### src/rtl/apb_local_bridge.sv
// APB completer that forwards each transfer as one req/ack transaction on a local register bus.
// Local acknowledge latency becomes APB wait states; a missing acknowledge times out to PSLVERR.
module apb_local_bridge #(
    parameter int unsigned ADDR_W  = 4,
    parameter int unsigned DATA_W  = 8,
    parameter int unsigned TIMEOUT = 15
) (
    input  logic              PCLK,
    input  logic              PRESET,
    input  logic              PSEL,
    input  logic              PENABLE,
    input  logic              PWRITE,
    input  logic [ADDR_W-1:0] PADDR,
    input  logic [DATA_W-1:0] PWDATA,
    output logic [DATA_W-1:0] PRDATA,
    output logic              PREADY,
    output logic              PSLVERR,
    output logic              loc_req,
    output logic              loc_write,
    output logic [ADDR_W-1:0] loc_addr,
    output logic [DATA_W-1:0] loc_wdata,
    input  logic              loc_ack,
    input  logic [DATA_W-1:0] loc_rdata
);

    localparam int unsigned CNT_W = $clog2(TIMEOUT) + 1;
    localparam logic [CNT_W-1:0] CNT_LAST = CNT_W'(TIMEOUT - 1);

    typedef enum logic [1:0] {StIdle, StWait, StResp} state_t;

    state_t           state_q;
    logic [CNT_W-1:0] cnt_q;

    always_ff @(posedge PCLK or posedge PRESET) begin
        if (PRESET) begin
            state_q   <= StIdle;
            cnt_q     <= '0;
            PRDATA    <= '0;
            PREADY    <= 1'b0;
            PSLVERR   <= 1'b0;
            loc_req   <= 1'b0;
            loc_write <= 1'b0;
            loc_addr  <= '0;
            loc_wdata <= '0;
        end else begin
            case (state_q)
                StIdle: begin
                    if (PSEL && !PENABLE) begin
                        loc_write <= PWRITE;
                        loc_addr  <= PADDR;
                        loc_wdata <= PWDATA;
                        loc_req   <= 1'b1;
                        cnt_q     <= '0;
                        state_q   <= StWait;
                    end
                end
                StWait: begin
                    cnt_q <= cnt_q + 1'b1;
                    // An acknowledge on the timeout edge still counts as a normal completion.
                    if (loc_ack) begin
                        loc_req <= 1'b0;
                        PREADY  <= 1'b1;
                        PSLVERR <= 1'b0;
                        if (!loc_write) begin
                            PRDATA <= loc_rdata;
                        end
                        state_q <= StResp;
                    end else if (cnt_q == CNT_LAST) begin
                        loc_req <= 1'b0;
                        PREADY  <= 1'b1;
                        PSLVERR <= 1'b1;
                        if (!loc_write) begin
                            PRDATA <= '0;
                        end
                        state_q <= StResp;
                    end
                end
                StResp: begin
                    PREADY  <= 1'b0;
                    PSLVERR <= 1'b0;
                    state_q <= StIdle;
                end
                default: state_q <= StIdle;
            endcase
        end
    end

endmodule
### config.mk
export PLATFORM = asap7
export DESIGN_NAME = apb_local_bridge
export DESIGN_NICKNAME = d
export VERILOG_FILES = /design/src/rtl/apb_local_bridge.sv
export SDC_FILE = /design/constraint.sdc
export NUM_CORES = 1
export LEC_CHECK = 0
export BUFFER_PORTS_ARGS = -buffer_cell BUFx4_ASAP7_75t_R
export CAP_MARGIN = 0
export CORE_AREA = 1 1 6.7 12.4
export CORNER = TC
export DETAILED_ROUTE_END_ITERATION = 7
export DIE_AREA = 0 0 7.7 13.4
export HOLD_SLACK_MARGIN = 15.0
export SYNTH_ARGS = -nofsm -noshare
export SYNTH_HDL_FRONTEND = slang
export SYNTH_SLANG_ARGS = --single-unit
export TNS_END_PERCENT = 5
### constraint.sdc
# times in ps, capacitances in fF
create_clock -name PCLK -period 267 [get_ports PCLK]
set_input_delay 53.4 -clock PCLK [delete_from_list [all_inputs] [get_ports PCLK]]
set_output_delay 53.4 -clock PCLK [all_outputs]
set_load 5 [all_outputs]
==> reports/metrics.csv, run 1 <==
metric;value;unit
Max Cap Viol;0;
DRC;0;
Hold WC Path Type;in -> reg;
Total Nets Final;256;
post-synthesis sequential area ratio;0.553;
Synth cell types;24;
Syn Std Cell Area;21.2;um^2
die width;7.70;um
DRT iter0 DRCs;41;
crit-path max FO;7;
Reg2Reg Launch Point;state_q[0]$_DFFE_PP0P_;
IO Port Bufs;49;
Post-CTS Repair Setup Buffers;0;
routability cong.;0.507;
r2r endpoint;loc_wdata[3]$_DFFE_PP0P_;
Post-DP HPWL;329;um
first-pass GRT wire length;685;um
first drt pass iteration count;4;
Mapped Cells;143;
Sum Neg Setup Slack;0;ps
CTS tree;done;
post-layout min period;240;ps
CTS H-tree depth;2;
#FFs+latches synth;31;
core area;62.8;um^2
FILL cells;359;
root buffer selected by CTS;BUFx4;
worst vdd ir;9.43;mV
final worst slack;26.6;ps
Die Y;13.4;um
YS warnings;1;
worst hold start;PADDR[3];
non-filler cells, final;312;
num rows;41;
Hold Path Stages;2;
clk sinks;31;
GR Overflow Total;0;
Slew headroom;0.687;
Post-Route WL;415;um
Post-Place Worst Slack;47.2;ps
Initial Util;0.338;
CP arrival;187;ps
final hold vios;0;
fraction of layout cells with a size suffix above 1;0.374;
Critical Path End Type;output port;
Period Utilization, post-route;0.900;
Worst-path clk slew;20;ps
area delta synth->final;43.6;%
CTS buffer count;5;
power density cells;24600;mW/mm^2
RSZ-0062 raised after global routing;no;
CTS Hold Buffers Added;0;
LEAKAGE;20.3;nW
actual slew at the worst max-slew pin;100;ps
crit path kind;reg -> out;
Final Max Tran Viols;0;
largest net degree at the start of global routing;32;
Die ar.;103;um^2
Max Clock Freq;4160;MHz
worst path required time;214;ps
DR vias/cell;4.88;
status;finished clean;
routed len/inst;1.33;um
post-cts resize count;0;
Routed Antenna Nets;0;
startpoint class of the critical path;flip-flop;
antenna cells;0;
placed insts;305;
Avg Cell Area, Syn;0.149;um^2
flop2flop setup slack;43;ps
I/O pin cnt;50;
CTS max path bufs;2;
Final setup viols;0;
Clock Latency Late Sink;53;ps
Vias;1524;
vias in the first global route;1517;
path depth of the worst reg2reg path;5;
Tot GR Track Use;0.0541;
final clock skew;2.41;ps
Worst Hold Endpoint;loc_addr[3]$_DFFE_PP0P_;
[cells in the mapped netlist (all sizes together)]
master,instances,area (um^2)
OA21,15,1.53
OR3,3,0.262
OA211,4,0.467
NOR3,1,0.160
NOR2,2,0.175
AND4,2,0.204
DFFASRHQN,31,11.8
AO221,1,0.146
OAI21,4,0.467
AND3,1,0.0875
BUF,6,0.773
NAND2,16,1.40
OR4,3,0.306
AO32,9,1.05
AO21,4,0.350
AND2,3,0.262
AOI21,2,0.233
INV,35,1.57
TIEHI,1,0.0437
[metrics by stage]
step                      instance area [um^2]  hold WS, ps   util  total power [mW]
final                                     30.5         27.5  0.486             0.752
after global routing                      30.5         23.7  0.486             0.782
after CTS                                 30.5         26.5  0.486             0.759
after detailed placement                  29.8         60.8  0.475             0.675
after global placement                    29.8         60.6  0.475             0.673
after floorplan                           22.6         57.5      -             0.551
[state kept, by name, summed over array words and instances (netlist names)]
register   count
loc_write      1
loc_addr       4
cnt_q          5
loc_req        1
loc_wdata      8
PRDATA         8
PSLVERR        1
state_q        2
PREADY         1
[cells by family after synthesis]
logic type	Yosys count	synth area share
AOI/OAI and AO/OA	39	0.200
buffers and inverters	41	0.111
and+or+nand+nor	31	0.135
DFF	31	0.553
other	1	0.00206
[metal layers]
| layer | track usage | vias up | routed length [um] | share of wire |
|---|---|---|---|---|
| M7 | 0 | - | 0 | 0 |
| M6 | 0 | 0 | 0 | 0 |
| M5 | 0.0367 | 0 | 31 | 0.075 |
| M4 | 0.0291 | 31 | 37 | 0.089 |
| M3 | 0.105 | 79 | 218 | 0.53 |
| M2 | 0.0958 | 808 | 128 | 0.31 |
| M1 | - | 606 | - | - |
[power by group]
group	switching (mW)	internal (mW)
Clock	0.0450	0.0390
Sequential	0.0439	0.221
Combinational	0.211	0.192
Total	0.300	0.452
[cells in the final DEF (no fill, tap or decap)]
cell,instances
BUFx6f,1
INVx1,34
INVx3,1
OR4x1,3
AND2x2,3
TIEHIx1,31
AO32x1,9
NOR2x1,2
OR3x1,3
BUFx3,6
OAI21x1,4
OA21x2,15
AND4x1,2
OA211x2,4
INVx4,1
NAND2x1,16
BUFx4,54
DFFASRHQNx1,31
NOR3x1,1
AO221x1,1
AOI21x1,2
BUFx2,1
AO21x1,4
AND3x1,1
[worst max path at each step]
stage                                start                        to  slack, ps  cells after the start
finish               loc_write$_DFFE_PP0P_                 loc_write         27                      2
global route         loc_write$_DFFE_PP0P_                 loc_write         16                      2
CTS                  loc_write$_DFFE_PP0P_                 loc_write         23                      2
detailed placement  state_q[0]$_DFFE_PP0P_  loc_wdata[0]$_DFFE_PP0P_         47                      5
global placement    state_q[0]$_DFFE_PP0P_  loc_wdata[1]$_DFFE_PP0P_         50                      5
floorplan           state_q[0]$_DFFE_PP0P_   loc_addr[0]$_DFFE_PP0P_         30                      6
[area by class of cell]
class / instances / area, um^2 / area share
Sequential cell: 31 / 11.8 / 0.385
Multi-Input combinational cell: 70 / 7.10 / 0.233
Timing Repair Buffer: 56 / 5.67 / 0.186
Tap cell: 82 / 2.39 / 0.0784
Inverter: 35 / 1.57 / 0.0516
Tie cell: 31 / 1.36 / 0.0445
Clock buffer: 6 / 0.583 / 0.0191
Clock inverter: 1 / 0.0729 / 0.00239
[worst max-delay path: stages, from the launching register on]
cell and delay [ps]:
DFFASRHQNx1 84, INVx1 17, BUFx4 31
Power figures use the tool's default switching activity.
==> inputs of run 2 (changes only) <==
- CAP_MARGIN: 0 -> 10
- GPL_TIMING_DRIVEN: unset -> 0
==> run 2 against run 1 <==
Against the previous run: count of clock-buffer cells in the layout increased by 2; final area increased by 1.0%; register-to-register slack got worse by 30 ps; global-route usage increased by 0.11 points.
==> reports/metrics.csv, run 2 (same netlist as run 1, synthesis figures left out) <==
metric;value;unit;change
status;finished clean;;
Vias;1548;;+1.6%
Critical Path End Type;flip-flop;;
Final Max Tran Viols;0;;unchanged
root buffer selected by CTS;BUFx4;;
routability cong.;0.505;;-0.49%
final clock skew;2.22;ps;-0.192 ps
startpoint class of the critical path;flip-flop;;
Hold WC Path Type;in -> reg;;
I/O pin cnt;50;;unchanged
CTS buffer count;5;;unchanged
Post-Route WL;433;um;+4.3%
r2r endpoint;loc_addr[1]$_DFFE_PP0P_;;
Max Cap Viol;0;;unchanged
worst vdd ir;9.29;mV;-1.4%
power density cells;25000;mW/mm^2;+1.4%
fraction of layout cells with a size suffix above 1;0.374;;unchanged
CTS H-tree depth;2;;unchanged
Tot GR Track Use;0.0552;;+0.00110
LEAKAGE;21.0;nW;+3.9%
final hold vios;0;;unchanged
Sum Neg Setup Slack;0;ps;unchanged
Post-CTS Repair Setup Buffers;0;;unchanged
flop2flop setup slack;13;ps;-30 ps
FILL cells;360;;+0.28%
CTS tree;done;;
IO Port Bufs;49;;unchanged
Die Y;13.4;um;unchanged
Die ar.;103;um^2;unchanged
RSZ-0062 raised after global routing;no;;
Worst-path clk slew;20;ps;about the same
CP arrival;292;ps;+105 ps
Initial Util;0.338;;unchanged
Routed M4 length;34;um;-8.1%
M2 wire length;144;um;+13%
actual slew at the worst max-slew pin;263;ps;+163 ps
M3 Wirelength;218;um;unchanged
antenna cells;0;;unchanged
Routed Antenna Nets;0;;unchanged
Max Clock Freq;3940;MHz;-5.4%
Final setup viols;0;;unchanged
crit-path max FO;10;;+3
first-pass GRT wire length;709;um;+3.5%
Total Nets Final;255;;-0.39%
max layer used;M5;;
CP endpoint;loc_addr[1]$_DFFE_PP0P_;;
worst setup path start;state_q[0]$_DFFE_PP0P_;;
path depth of the worst reg2reg path;6;;+1
Reg2Reg Launch Point;state_q[0]$_DFFE_PP0P_;;
Hold WS;28.3;ps;+0.814 ps
clk sinks;31;;unchanged
DRT iter0 DRCs;33;;-20%
Largest regs;PRDATA: 8 flops, loc_wdata: 8 flops, cnt_q: 5 flops;;
Period Utilization, post-route;0.951;;+0.0510
first drt pass iteration count;3;;-1
CTS Hold Buffers Added;0;;unchanged
post-layout min period;254;ps;+13.6 ps
leading cell type in the layout, fill and taps excluded;BUFx4;;
Slew headroom;0.177;;-0.510
Post-DP HPWL;331;um;+0.58%
Hold Path Stages;2;;unchanged
num rows;41;;unchanged
DR vias/cell;4.96;;+1.6%
largest net degree at the start of global routing;32;;unchanged
area delta synth->final;45.0;%;
core area;62.8;um^2;unchanged
die width;7.70;um;unchanged
Clock Latency Late Sink;53;ps;about the same
GR Overflow Total;0;;unchanged
post-cts resize count;0;;unchanged
vias in the first global route;1622;;+6.9%
routed len/inst;1.39;um;+4.3%
crit path kind;reg -> reg;;
worst path required time;305;ps;+91 ps
most frequent cells in the layout;54 x BUFx4, 34 x INVx1, 31 x DFFASRHQNx1, 31 x TIEHIx1, 16 x NAND2x1;;
DRC;0;;unchanged
CTS max path bufs;2;;unchanged
run 2: worst max-delay path, cell delays in order, from the launching register on:
cell,delay [ps]
DFFASRHQNx1,86
INVx4,24
OR4x1,43
BUFx6f,26
BUFx12f,23
NAND2x1,11
OA21x2,23
run 2: worst min-delay path by stage:
stage | end | start | slack (ps)
CTS | loc_addr[0]$_DFFE_PP0P_ | PADDR[0] | 26
finish | loc_addr[0]$_DFFE_PP0P_ | PADDR[0] | 28
detailed placement | cnt_q[4]$_DFFE_PP0P_ | cnt_q[4]$_DFFE_PP0P_ | 62
global route | loc_wdata[7]$_DFFE_PP0P_ | PWDATA[7] | 25
floorplan | cnt_q[4]$_DFFE_PP0P_ | cnt_q[4]$_DFFE_PP0P_ | 58
global placement | cnt_q[4]$_DFFE_PP0P_ | cnt_q[4]$_DFFE_PP0P_ | 60
run 2: layout make-up:
cell class	count	area [um^2]	area share
inverter	35	1.57	0.0511
timing repair buffer	49	5.00	0.162
buffer	6	0.773	0.0251
multi-input combinational	70	7.10	0.230
tap	82	2.39	0.0776
tie	31	1.36	0.0440
sequential	31	11.8	0.381
clock buffer	8	0.860	0.0279
run 2: metrics by stage:
step           setup slack, ps  cell area (um^2)   util  cells  power, mW
6_report                  13.0              30.8  0.491    312      0.770
5_1_grt                   4.18              30.8  0.491    312      0.799
4_1_cts                   11.6              30.8  0.491    312      0.777
3_5_place_dp              17.5              29.9  0.477    304      0.674
3_3_place_gp              16.4              29.9  0.477    304      0.672
2_1_floorplan             30.3              22.6      -    173      0.551
run 2: report_power, final:
group,switching [mW],internal (mW)
logic,0.210,0.190
registers,0.0451,0.221
clock network,0.0464,0.0567
total,0.302,0.468
run 2: metal layers:
layer | up-vias | global-route usage
M7 | - | 0
M2 | 845 | 0.0921
M1 | 605 | -
M3 | 67 | 0.112
M5 | 0 | 0.0398
M4 | 31 | 0.0267
M6 | 0 | 0
==> inputs of run 3 (changes only) <==
--- a/constraint.sdc
+++ b/constraint.sdc
@@ -4,2 +4,2 @@
 set_output_delay 53.4 -clock PCLK [all_outputs]
-set_load 5 [all_outputs]
+set_load 10 [all_outputs]
==> run 3 against run 2 <==
Against the previous run: final area increased by 0.19%; first-iteration DRC count stayed put; final cell count unchanged; via count increased by 0.45%; critical path depth is 3 lower; worst setup slack worse by 1.7 ps; combinational power increased by 26%; critical path type is now reg -> out; largest power group unchanged.
==> reports/metrics.csv, run 3 (same netlist as run 1, synthesis figures left out) <==
metric;value;unit;change
worst path required time;214;ps;-91 ps
Die Y;13.4;um;unchanged
Routed Antenna Nets;0;;unchanged
power density cells;28300;mW/mm^2;+13%
Hold Path Stages;2;;unchanged
DRT iter0 DRCs;33;;unchanged
I/O pin cnt;50;;unchanged
DRC;0;;unchanged
Initial Util;0.338;;unchanged
IO Port Bufs;49;;unchanged
Sum Neg Setup Slack;0;ps;unchanged
core area;62.8;um^2;unchanged
Die ar.;103;um^2;unchanged
most frequent cells in the layout;54 x BUFx4, 34 x INVx1, 31 x DFFASRHQNx1, 31 x TIEHIx1, 16 x NAND2x1;;
Clock Latency Late Sink;53;ps;about the same
Final Max Tran Viols;0;;unchanged
area delta synth->final;45.3;%;
Post-DP HPWL;331;um;unchanged
first drt pass iteration count;2;;-1
actual slew at the worst max-slew pin;264;ps;+0.252 ps
Final setup viols;0;;unchanged
CTS max path bufs;2;;unchanged
root buffer selected by CTS;BUFx4;;
Critical Path End Type;output port;;
LEAKAGE;21.2;nW;+0.52%
final hold vios;0;;unchanged
crit-path max FO;10;;unchanged
path depth of the worst reg2reg path;6;;unchanged
routability cong.;0.505;;unchanged
Largest regs;PRDATA: 8 flops, loc_wdata: 8 flops, cnt_q: 5 flops;;
design area;30.9;um^2;+0.19%
GR Overflow Total;0;;unchanged
M3 Wirelength;218;um;unchanged
max layer used;M5;;
Post-CTS Repair Setup Buffers;0;;unchanged
flop2flop setup slack;13;ps;about the same
Max Cap Viol;0;;unchanged
clk sinks;31;;unchanged
Max Clock Freq;3910;MHz;-0.67%
post-layout util;0.492;;+0.000929
num rows;41;;unchanged
worst setup path start;loc_write$_DFFE_PP0P_;;
Post-Route WL;434;um;+0.23%
vias in the first global route;1622;;unchanged
die width;7.70;um;unchanged
final worst slack;11.3;ps;-1.70 ps
CTS buffer count;5;;unchanged
fraction of layout cells with a size suffix above 1;0.374;;unchanged
first-pass GRT wire length;709;um;unchanged
leading cell type in the layout, fill and taps excluded;BUFx4;;
Post-Place Worst Slack;17.5;ps;unchanged
Worst-path clk slew;20;ps;about the same
Routed M4 length;35;um;+2.9%
placed cell area;29.9;um^2;unchanged
Slew headroom;0.176;;-0.000789
Reg2Reg Launch Point;state_q[0]$_DFFE_PP0P_;;
startpoint class of the critical path;flip-flop;;
Hold WC Path Type;in -> reg;;
routed len/inst;1.39;um;+0.23%
largest net degree at the start of global routing;32;;unchanged
crit path kind;reg -> out;;
CTS tree;done;;
Period Utilization, post-route;0.958;;+0.00638
M2 wire length;143;um;-0.69%
DR vias/cell;4.98;;+0.45%
CTS H-tree depth;2;;unchanged
worst vdd ir;11.9;mV;+28%
Tot GR Track Use;0.0552;;unchanged
CP arrival;202;ps;-89 ps
status;finished clean;;
antenna cells;0;;unchanged
final clock skew;2.21;ps;-0.00960 ps
r2r endpoint;loc_addr[1]$_DFFE_PP0P_;;
Vias;1555;;+0.45%
Total Nets Final;255;;unchanged
RSZ-0062 raised after global routing;no;;
total chip power;0.873;mW;+13%
worst hold start;PADDR[0];;
post-layout min period;256;ps;+1.70 ps
Worst Hold Endpoint;loc_addr[0]$_DFFE_PP0P_;;
[run 3: how the worst max path moves through the flow]
stage                                         end  slack [ps]
after global placement    loc_addr[1]$_DFFE_PP0P_          16
after global routing                    loc_write           3
final                                   loc_write          11
after detailed placement  loc_addr[1]$_DFFE_PP0P_          17
after CTS                               loc_write           6
after floorplan           loc_addr[0]$_DFFE_PP0P_          30
[run 3: metrics by stage]
step                instances  hold WS, ps
detailed placement        304         61.6
global placement          304         60.1
floorplan                 173         57.5
global route              312         24.5
CTS                       312         26.5
finish                    312         28.3
[run 3: area by class of cell]
cell class,count,area (um^2)
Fill cell,360,31.9
Sequential cell,31,11.8
Multi-Input combinational cell,70,7.10
Timing Repair Buffer,49,5.00
Tap cell,82,2.39
Inverter,35,1.57
Tie cell,31,1.36
Clock buffer,8,0.860
Buffer,6,0.831
[run 3: metal layers]
layer  global-route usage  vias to the layer above
M1                      -                      605
M2                 0.0921                      848
M3                  0.112                       71
M4                 0.0267                       31
M5                 0.0398                        0
M6                      0                        0
M7                      0                        -
[run 3: report_power, final]
part / internal (mW) / switching [mW] / total (mW)
Sequential: 0.221 / 0.0456 / 0.267
Clock: 0.0567 / 0.0465 / 0.103
Combinational: 0.194 / 0.308 / 0.503
[run 3: critical path: stages (launching register included)]
cell and delay, ps:
DFFASRHQNx1 73, BUFx6f 30, INVx1 10, BUFx4 34
[run 3: what timing repair did]
action                     CTS  global route
setup endpoints to repair    0             1
gates resized for setup      0             1
hold buffers                 0             0
